## config.mk

```make
export PLATFORM = asap7
export DESIGN_NAME = adder_with_feedback
export DESIGN_NICKNAME = d
export VERILOG_FILES = /design/src/rtl/adder_with_feedback_pkg.sv /design/src/rtl/adder_with_feedback_adder_unit.sv /design/src/rtl/adder_with_feedback.sv
export SDC_FILE = /design/constraint.sdc
export NUM_CORES = 1
export LEC_CHECK = 0
export BUFFER_PORTS_ARGS = -buffer_cell BUFx2_ASAP7_75t_R
export CAP_MARGIN = 40
export CELL_PAD_IN_SITES_DETAIL_PLACEMENT = 1
export CELL_PAD_IN_SITES_GLOBAL_PLACEMENT = 2
export CORE_MARGIN = 1
export CORE_UTILIZATION = 36
export CORNER = WC
export DETAILED_ROUTE_END_ITERATION = 10
export PLACE_DENSITY = 0.87
export REMOVE_ABC_BUFFERS = 1
export SKIP_LAST_GASP = 1
export SYNTH_ARGS = -nofsm -noshare
export SYNTH_HDL_FRONTEND = slang
export SYNTH_SLANG_ARGS = --single-unit
```

## constraint.sdc

```tcl
# times in ps, capacitances in fF
create_clock -name clk -period 632 [get_ports clk]
set_input_delay 126.4 -clock clk [delete_from_list [all_inputs] [get_ports clk]]
set_output_delay 126.4 -clock clk [all_outputs]
set_load 1 [all_outputs]
```

## src/rtl/adder_with_feedback_pkg.sv

```systemverilog
// Shared constants for the feedback-adder slice.
package adder_with_feedback_pkg;
  localparam int ACC_WIDTH = 16;
endpackage

```

## src/rtl/adder_with_feedback_adder_unit.sv

```systemverilog
// Combinational unsigned adder; carry-out is dropped so the result wraps modulo 2^WIDTH.
module adder_unit
  import adder_with_feedback_pkg::*;
#(
  parameter int WIDTH = ACC_WIDTH
) (
  input  logic [WIDTH-1:0] a,
  input  logic [WIDTH-1:0] b,
  output logic [WIDTH-1:0] sum
);

  assign sum = a + b;

endmodule

```

## src/rtl/adder_with_feedback.sv

```systemverilog
// Running-sum accumulator: every rising clk edge adds `in` into acc; `out` is the register itself.
module adder_with_feedback
  import adder_with_feedback_pkg::*;
#(
  parameter int WIDTH = ACC_WIDTH
) (
  input  logic             clk,
  input  logic             reset,
  input  logic [WIDTH-1:0] in,
  output logic [WIDTH-1:0] out
);

  logic [WIDTH-1:0] acc_q;
  logic [WIDTH-1:0] acc_d;
  logic [WIDTH-1:0] sum;

  adder_unit #(.WIDTH(WIDTH)) u_add (
    .a   (acc_q),
    .b   (in),
    .sum (sum)
  );

  always_comb begin
    acc_d = sum;
  end

  // Async clear wins over an add on a coincident edge.
  always_ff @(posedge clk or posedge reset) begin
    if (reset) acc_q <= '0;
    else       acc_q <= acc_d;
  end

  assign out = acc_q;

endmodule

```

* Yosys cells after proc, flatten, opt, wreduce, memory -nomap -nowiden *
Index checks and enable logic that the tools add are counted.

storage, ports and cells
  register bits = 16
  bits in latches = 0
  RAM bits = 0
  memory bits (read-only) = 0
  output and inout bits = 16
  logic and storage cells = 2
  memories kept = 0

cells by class
  $add $sub $neg = 1
  multipliers = 0
  divide/modulo/power cells = 0
  magnitude comparators = 0
  equal/unequal tests = 0
  shifts and indexed selects = 0
  mux-type cells = 0
  bitwise operators = 0
  reductions and logical operators = 0

operators with widths
  operator      number
  16-bit adder  1

* Logic depth before layout (Yosys ltp) *
Gate-level depths: netlist (run 1).

  depth after elaboration = 1
  mapped depth = 10
  gate-level depth less buffers = 10

* By module *
From an unflattened synthesis (run 1), not the netlist that was laid out.

second synthesis, totals
  cell total of the unflattened synthesis = 138
  area total of the unflattened synthesis = 20.150 um2

by module, submodules not included
  module               instances  cells an instance  area an instance (um2)  seq. area each (um2)
  adder_unit           1          104                12.801                  0.000
  adder_with_feedback  1          34                 7.348                   6.065

* Worst setup path before layout (run 1) *
Ideal clock, no wire load.

  kind = input to register
  start = input in[0]
  end = register acc_q[12] (netlist: out[12])
  library setup time = 34.2 ps
  data arrival time = 462.3 ps
  setup slack = 135.5 ps
  stages on the path = 9
  path buffers = 0
  cells stage by stage = AND2x2 > FAx1 > INVx1 > MAJx2 > AO211x2 > AO31x2 > AO21x1 > AO21x1 > XOR2x2

on the way
  word-level cells in the longest chain between the ends = 1

ends and longest elaborated chain
  item                  line                                  RTL
  from (decl)           adder_with_feedback.sv:9              input logic [WIDTH-1:0] in,
  16-bit adder          adder_with_feedback_adder_unit.sv:12  assign sum = a + b;
  via acc_d[12]         adder_with_feedback.sv:14             logic [WIDTH-1:0] acc_d;
  to (signal assigned)  adder_with_feedback.sv:29             if (reset) acc_q <= '0;
  to (signal assigned)  adder_with_feedback.sv:30             else acc_q <= acc_d;
  to (decl)             adder_with_feedback.sv:13             logic [WIDTH-1:0] acc_q;

The timed path passes the listed nets, and every way through them passes these cells.

* Final worst setup path (run 1) *
  start = register acc_q[0] (netlist: out[0])
  end = register acc_q[12] (netlist: out[12])

on the way
  word-level cells in the longest chain between the ends = 1

ends and longest elaborated chain
  item           line
  16-bit adder   adder_with_feedback_adder_unit.sv:12
  via acc_d[12]  adder_with_feedback.sv:14

The timed path passes the listed nets, and every way through them passes these cells.

==> run metrics, run 1 <==
GRT Max-Usage Layer M3; final RePlAce weighted congestion 0.496; FP Rows 26; DRT Wirelength 344 um; Largest delay share family, worst path compound AO/OA/AOI/OAI gates; synthesis-stage register bit count 16; worst-path fanout max 3; Crit Path Category reg2reg; WL M4 17 um; deepest clock path buffer count 2; FMAX 1990 MHz; PnR worst setup slack approximately 130 ps; Sequential Power Share 25.6%; clock network fraction of design power 7.1%; worst vdd ir 1.31 mV; RSZ-0062 raised after global routing false; Critical Path AT 547 ps; crit path capture type register; fin crit period a little over 500 ps; Root Buffer BUFx2; Worst Max-Slew Pin Slew 221 ps; Initial DRC Count 13; register area 6.07 um2; WL per Instance between 1 and 1.5 um; # nets final 198; die width 9.16 um; CP bufs+invs 2; post-layout util between 40% and 50%; most frequent cell after synthesis XNOR2x2; CP max stage cell DFFASRHQNx1; Worst slew margin a little under a third; CP startpoint kind register; Max Cap Viol 0; Hold WS 98.1 ps; main area contributors after synthesis DFFASRHQNx1, XNOR2x2, XOR2x2; Largest register FFs 16; cell taking the most area after synthesis DFFASRHQNx1; Net Switching 77.4 uW; Placement Setup Slack 90.3 ps; Slowest Stage Delay on Critical Path roughly 110 ps; synthesized area per cell between 0.1 and 0.15 um2; M2 usage 10.7%; worst hold-check path type in2reg; Synth top cells by count XNOR2x2, DFFASRHQNx1, INVx1, AND2x2, XOR2x2; All-Layer GR Usage under 10%; Final HPWL DP 288 um; Most used DFF post-synth DFFASRHQNx1; Tcrit/Tclk final 79.7%; pwr dens 9370 nW/um2; YS warnings 1; clock latency on the worst-skew pair 66 ps; Max Transition Viols Final 0; # resized after CTS 0; multi-input logic area 11.2 um2; area of the core 50.0 um2; final setup fails 0; Mapped Cells roughly 130; M3 Wirelength 167 um; TNS Setup 0 ps; Pleak ~0.21 uW; area delta synth->final 26.9%; CTS buffer count 3; Buffers on Ports 33; Reg clk slew, reported paths 44 ps; CTS tree done; DRT M2 WL 141 um; Antenna Nets Post-Route 0; worst path required time 676 ps; status finished clean; post-DR vias/cell 5.50; sequential share of the synthesized area between 30% and 40%; DRC Markers 0; clk_skew between 5 and 6 ps; Power Internal 142 uW; hold_buf cts 0; FFs w/ async S/R, synth 100%; most frequent CP cell AO21x1; Fill cells 350; DIE AREA 83.9 um2; pin count of the biggest net entering global routing 17; # diodes 0; Post-CTS Setup Inserts 0; clk sinks 16; total gr overflow 0; final hold vios 0; Die Y 9.16 um; Ports 34; first-pass GRT wire length roughly 580 um; worst-path cell chain INVx2 > AND2x2 > FAx1 > INVx1 > MAJx2 > AO211x2 > AO31x2 > AO21x1 > AO21x1 > XOR2x2; Initial Util 36.9%; distinct cell type count after synthesis 26; Vias ~1300; M4 Usage GRT 1.68%; synthesized area 18.5 um2; M3 Usage GRT between 10 and 15%; number of global-route vias before repair approximately 1300; Sw Ratio 35.3%; first-pass detailed-route iteration total 3; Gate power share between 60% and 70%; area share of the largest cell type after synthesis between 30% and 40%; layout cell share with drive strength beyond 1 62.4%; H-tree levels 1
[through the flow]
stage	std cells	power [uW]	instance area [um2]
2_1_floorplan	141	179	19.1
3_3_place_gp	226	203	23.0
3_5_place_dp	226	205	23.0
4_1_cts	230	221	23.4
5_1_grt	230	229	23.4
6_report	230	220	23.4
[placed cells by master, fill, tap and decap left out, types with 2 or more instances in the layout]
cell         synthesis  final
AO21x1               6      6
AO32x1               2      2
MAJx2                8      8
INVx2                8      8
AO22x1               3      3
AOI21x1              2      2
DFFASRHQNx1         16     16
XNOR2x1              2      2
AND2x2              12     12
NAND2x1              2      2
AND3x1               2      2
INVx1               13     13
BUFx2                0     36
OA211x2              6      6
TIEHIx1              1     16
AO211x2              2      2
OA21x2               2      2
XNOR2x2             18     18
OR2x2                5      5
XOR2x2               9      9
[per-layer routing]
metal / vias to the layer above / share of wire [%]
M7: - / 0
M4: 17 / 4.9
M2: 701 / 41
M1: 495 / -
M3: 53 / 49
M5: 0 / 4.9
M6: 0 / 0
[cell families after synthesis]
logic type / after synthesis / share of synthesized area (%)
DFF: 16 / 32.9
and+or+nand+nor: 23 / 11.0
other: 1 / 0.237
xor gates and xnor gates: 29 / 25.4
buffers and inverters: 22 / 6.08
AOI/OAI and AO/OA: 26 / 17.7
adders and majority gates: 9 / 6.79
[area by class of cell]
| type | count | area share (%) |
|---|---|---|
| inverters | 22 | 4.79 |
| clock buffers | 4 | 1.68 |
| multi-input cells | 87 | 47.9 |
| repair buffers | 33 | 10.3 |
| tie cells | 16 | 2.99 |
| well taps | 52 | 6.47 |
| flip-flops and latches | 16 | 25.9 |
[final timing paths]
kind                                   startpoint  cells past startpoint                 to  slack (ps)
worst max-delay path             out[0]$_DFF_PP0_                     10  out[12]$_DFF_PP0_         128
worst min-delay path                        in[0]                      2   out[0]$_DFF_PP0_          98
worst max register to register   out[0]$_DFF_PP0_                     10  out[12]$_DFF_PP0_         128
worst min register to register  out[15]$_DFF_PP0_                      2  out[15]$_DFF_PP0_         120
max in group asynchronous                   reset                      2  out[12]$_DFF_PP0_         475
min in group asynchronous                   reset                      2   out[3]$_DFF_PP0_         109
[worst register-to-register path: stages, from the launching register on]
cell         delay (ps)
DFFASRHQNx1         106
INVx2                22
AND2x2               36
FAx1                 42
INVx1                26
MAJx2                49
AO211x2              42
AO31x2               33
AO21x1               40
AO21x1               37
XOR2x2               49
[power by group through the flow]
| stage | clock network (uW) | logic, uW | registers, uW |
|---|---|---|---|
| 5_1_grt | 16.7 | 155 | 57.0 |
| 6_report | 15.6 | 148 | 56.1 |
| 3_3_place_gp | 0 | 147 | 56.4 |
| 3_5_place_dp | 0 | 148 | 56.9 |
| 2_1_floorplan | 0 | 123 | 55.6 |
| 4_1_cts | 16.1 | 149 | 56.2 |
Power figures use the tool's default switching activity.
==> inputs of run 2 (changes only) <==
Clock period 632 ps to 530 ps, I/O delays scaled along.
==> run 2 against run 1 <==
Against the previous run: first-iteration DRC count increased by 62%; die area unchanged; critical path depth unchanged.
==> run metrics, run 2 (same netlist as run 1, synthesis figures left out) <==
status finished clean; final RePlAce weighted congestion 0.495 (about the same); Finished Layout Cells 231 (+0.43%); # diodes 0 (unchanged); worst vdd ir 1.71 mV (+31%); final hold vios 0 (unchanged); CTS tree done; first-pass GRT wire length 570 um (-1.6%); clk_skew 6.52 ps (+0.692 ps); final setup fails 0 (unchanged); Largest register FFs 16 (unchanged); total gr overflow 0 (unchanged); FP Rows 26 (unchanged); Ports 34 (unchanged); register area 6.07 um2 (unchanged); Buffers on Ports 33 (unchanged); WL per Instance 1.49 um (-0.43%); fin crit period 498 ps (-5.45 ps); Tcrit/Tclk final 94.0% (+14 points); Antenna Nets Post-Route 0 (unchanged); Critical Path AT 540 ps (-7 ps); die width 9.16 um (unchanged); layout cell share with drive strength beyond 1 62.6% (+0.21 points); Worst slew margin 32.5% (+1.6 points); Crit Path Category reg2reg; Sw Ratio 35.2% (-0.072 points); clock latency on the worst-skew pair 65 ps (about the same); most frequent cells in the layout BUFx2, XNOR2x2, DFFASRHQNx1, TIEHIx1, INVx1; clk sinks 16 (unchanged); FMAX 2010 MHz (+1.1%); # resized after CTS 0 (unchanged); Post-CTS Setup Inserts 0 (unchanged); Net Switching 92.3 uW (+19%); Sequential Power Share 25.5% (about the same); R2R Setup Slk 32 ps (-97 ps); hold_buf cts 0 (unchanged); worst reg-to-reg path cell count 10 (unchanged); pwr dens 11200 nW/um2 (+19%); worst-path fanout max 3 (unchanged); RSZ-0062 raised after global routing false; Pleak 0.208 uW (+0.44%); All-Layer GR Usage 5.18% (-0.12 points); post-DR vias/cell 5.44 (-1.2%); Power Internal 170 uW (+20%); Max Cap Viol 0 (unchanged); Worst Max-Slew Pin Slew 216 ps (-5.01 ps); number of global-route vias before repair 1354 (+1.5%); # nets final 199 (+0.51%); worst hold-check path type in2reg; Reg clk slew, reported paths 43 ps (about the same); Hold Startpoint in[0]; Max Transition Viols Final 0 (unchanged); CP startpoint kind register; area of the core 50.0 um2 (unchanged); worst path required time 572 ps (-104 ps); Initial Util 36.9% (unchanged); hold worst-path end out[0]$_DFF_PP0_; r2r startpoint out[0]$_DFF_PP0_; Vias 1256 (-0.79%); TNS Setup 0 ps (unchanged); CTS buffer count 3 (unchanged); Initial DRC Count 21 (+8); DRT Wirelength 344 um (unchanged); DRC Markers 0 (unchanged); pin count of the biggest net entering global routing 17 (unchanged); clock network fraction of design power 7.0% (about the same); crit path capture type register; Gate power share 67.5% (+0.2 points); Inst Count DP 227 (+0.44%); Die Y 9.16 um (unchanged); Fill cells 355 (+1.4%); multi-input logic area 11.2 um2 (unchanged); H-tree levels 1 (unchanged); first-pass detailed-route iteration total 4 (+1); area delta synth->final 27.3%; Reg-to-Reg End out[14]$_DFF_PP0_; DIE AREA 83.9 um2 (unchanged); Hold Path Stages 2 (unchanged); Root Buffer BUFx2; deepest clock path buffer count 2 (unchanged); Final HPWL DP 294 um (+2.2%); commonest non-fill, non-tap cell in the layout BUFx2
## run 2: cell types whose count changed in the layout (fill, tap and decap cells not counted), sizes merged
| cell | change |
|---|---|
| BUF | +1 |
## run 2: critical path, stage by stage, from the launching register on
cell and delay, ps:
DFFASRHQNx1 105, INVx2 21, AND2x2 36, FAx1 38, INVx1 25, MAJx2 49
AO211x2 42, AO31x2 33, AO21x1 40, AO21x1 37, XOR2x2 49
## run 2: worst max path at each step
stage	startpoint	to	slack (ps)	depth (start not counted)
detailed placement	in[0]	out[14]$_DFF_PP0_	11	10
finish	out[0]$_DFF_PP0_	out[14]$_DFF_PP0_	32	10
CTS	out[0]$_DFF_PP0_	out[14]$_DFF_PP0_	30	10
global route	out[0]$_DFF_PP0_	out[14]$_DFF_PP0_	16	10
global placement	in[0]	out[14]$_DFF_PP0_	20	10
floorplan	out[0]$_DFF_PP0_	out[12]$_DFF_PP0_	43	10
## run 2: final cells by class
class / count / area share (%)
multi-input cells: 87 / 47.8
inverters: 22 / 4.78
clock buffers: 4 / 1.67
repair buffers: 34 / 10.5
well taps: 52 / 6.45
flip-flops and latches: 16 / 25.8
tie cells: 16 / 2.98
## run 2: power groups by stage
stage | registers (uW) | logic (uW) | clock network [uW]
6_report | 66.9 | 177 | 18.5
5_1_grt | 67.7 | 186 | 19.5
2_1_floorplan | 66.3 | 147 | 0
3_3_place_gp | 67.2 | 176 | 0
3_5_place_dp | 67.9 | 178 | 0
4_1_cts | 66.9 | 179 | 18.8
## run 2: routing by layer
layer	wire [um]	vias up	track usage (%)
M1	-	496	-
M2	131	686	10.0
M3	171	57	10.9
M4	24	17	1.92
M5	17	0	2.30
M6	0	0	0
M7	0	-	0
## run 2: through the flow
stage	total power (uW)	utilization (%)	setup slack, ps	hold slack [ps]	cell area, um2
final	262	47.0	31.8	80.0	23.5
after global routing	273	47.0	16.0	75.3	23.5
after CTS	265	47.0	29.5	78.3	23.5
after detailed placement	246	46.2	10.7	122	23.1
after global placement	243	46.2	20.2	117	23.1
after floorplan	213	-	43.2	114	19.1
==> inputs of run 3 (changes only) <==
Settings changed: BUFFER_PORTS_ARGS -buffer_cell BUFx2_ASAP7_75t_R to -buffer_cell BUFx3_ASAP7_75t_R, CORE_MARGIN 1 to 1.5.
==> run 3 against run 2 <==
Against the previous run: utilization is 0.82 points higher; die area is 23% higher; largest power group unchanged; register-to-register slack worse by 9 ps; combinational power is 3% higher; critical path depth stayed put; total power is 2.4% higher; fmax is 1.7% lower; setup slack worse by 8.6 ps; non-clock buffer count is 1 lower; sequential power hardly changed; global-route usage is 0.54 points lower; sequential share of layout area is 0.44 points lower.
==> run metrics, run 3 (same netlist as run 1, synthesis figures left out) <==
# resized after CTS 0 (unchanged); Tot Pwr 269 uW (+2.4%); Largest register FFs 16 (unchanged); # diodes 0 (unchanged); Final HPWL DP 310 um (+5.6%); clk sinks 16 (unchanged); clk_skew 6.11 ps (-0.417 ps); pwr dens 11200 nW/um2 (+0.65%); Pleak 0.222 uW (+7.1%); area delta synth->final 29.5%; DIE AREA 103 um2 (+23%); Max Cap Viol 0 (unchanged); clock latency on the worst-skew pair 66 ps (about the same); commonest non-fill, non-tap cell in the layout BUFx3; pin count of the biggest net entering global routing 17 (unchanged); Worst Max-Slew Pin Slew 224 ps (+8.30 ps); status finished clean; CP max stage cell DFFASRHQNx1; All-Layer GR Usage 4.64% (-0.54 points); WL per Instance 1.57 um (+5.4%); FP Rows 26 (unchanged); Placement Setup Slack 11.2 ps (+0.474 ps); Max Transition Viols Final 0 (unchanged); worst vdd ir 1.64 mV (-3.9%); post-DR vias/cell 5.44 (about the same); DRC Markers 0 (unchanged); FMAX 1970 MHz (-1.7%); fin crit period 507 ps (+8.64 ps); # nets final 198 (-0.50%); first-pass GRT wire length 606 um (+6.3%); CTS tree done; worst-path cell chain INVx2 > AND2x2 > FAx1 > INVx1 > MAJx2 > AO211x2 > AO31x2 > AO21x1 > AO21x1 > XOR2x2; final hold vios 0 (unchanged); Inst Count DP 226 (-0.44%); most frequent cells in the layout BUFx3, XNOR2x2, DFFASRHQNx1, TIEHIx1, INVx1; area of the core 50.0 um2 (unchanged); final setup fails 0 (unchanged); layout cell share with drive strength beyond 1 62.4% (-0.21 points); Worst slew margin 29.9% (-2.6 points); final RePlAce weighted congestion 0.488 (-1.5%); PnR worst setup slack 23.1 ps (-8.64 ps); CTS buffer count 3 (unchanged); hold_buf cts 0 (unchanged); deepest clock path buffer count 2 (unchanged); CP startpoint kind register; WL M4 28 um (+17%); total gr overflow 0 (unchanged); Reg clk slew, reported paths 48 ps (+4 ps); Initial Util 36.9% (unchanged); Antenna Nets Post-Route 0 (unchanged); most frequent CP cell AO21x1; crit path capture type register; Fill cells 341 (-3.9%); Vias 1251 (-0.40%); Post-CTS Setup Inserts 0 (unchanged); Tcrit/Tclk final 95.6% (+1.6 points); Critical Path AT 553 ps (+13 ps); Buffers on Ports 33 (unchanged); Finished Layout Cells 230 (-0.43%); worst path required time 576 ps (+4 ps); Root Buffer BUFx2; DRT Wirelength 361 um (+4.9%); Die Y 10.2 um (+11%); Ports 34 (unchanged); worst-path fanout max 3 (unchanged); Slowest Stage Delay on Critical Path 105 ps (about the same); die width 10.2 um (+11%); first-pass detailed-route iteration total 2 (-2); Crit Path Category reg2reg; Initial DRC Count 16 (-24%); H-tree levels 1 (unchanged); M3 Wirelength 176 um (+2.9%); number of global-route vias before repair 1350 (-0.30%); DRT M2 WL 138 um (+5.3%); TNS Setup 0 ps (unchanged); worst hold-check path type in2reg; RSZ-0062 raised after global routing false
-- run 3: final timing paths --
path                       cells past startpoint           endpoint  slack, ps              start
max                                           10  out[14]$_DFF_PP0_         23   out[0]$_DFF_PP0_
min                                            2   out[0]$_DFF_PP0_         73              in[0]
max reg2reg                                   10  out[14]$_DFF_PP0_         23   out[0]$_DFF_PP0_
min reg2reg                                    2  out[15]$_DFF_PP0_        117  out[15]$_DFF_PP0_
max in group asynchronous                      2   out[6]$_DFF_PP0_        395              reset
min in group asynchronous                      2   out[2]$_DFF_PP0_         87              reset
-- run 3: metrics by stage --
stage	cell area [um2]	hold WS, ps	utilization, %
detailed placement	23.5	119	47.0
floorplan	19.1	114	-
CTS	23.9	71.6	47.8
global placement	23.5	117	47.0
finish	23.9	73.5	47.8
global route	23.9	70.1	47.8
-- run 3: cell type report --
class	count	area [um2]	share of cell area, %
tap	52	1.52	6.34
inverter	22	1.12	4.70
tie	16	0.700	2.93
timing repair buffer	33	2.89	12.1
sequential	16	6.07	25.4
clock buffer	4	0.394	1.65
multi-input combinational	87	11.2	47.0
-- run 3: critical path, delay by kind of cell (launching register included) --
family	cells	cell delay, ps
buffers and inverters	2	48
AO/OA/AOI/OAI	4	153
XOR/XNOR	1	50
adder cells (fa/ha/maj)	2	93
AND/OR/NAND/NOR	1	36
flip-flops	1	105
-- run 3: layer usage --
metal  track usage [%]  share of wire [%]
M7                   0                  0
M5                2.03                5.0
M4                1.84                7.8
M3                9.40                 49
M2                9.33                 38
M6                   0                  0
-- run 3: where the power goes --
part	internal (uW)	leakage (uW)	switching (uW)
registers	54.1	0.0400	12.6
clock network	9.50	0.00613	9.23
logic	112	0.176	71.5
total	175	0.222	93.3
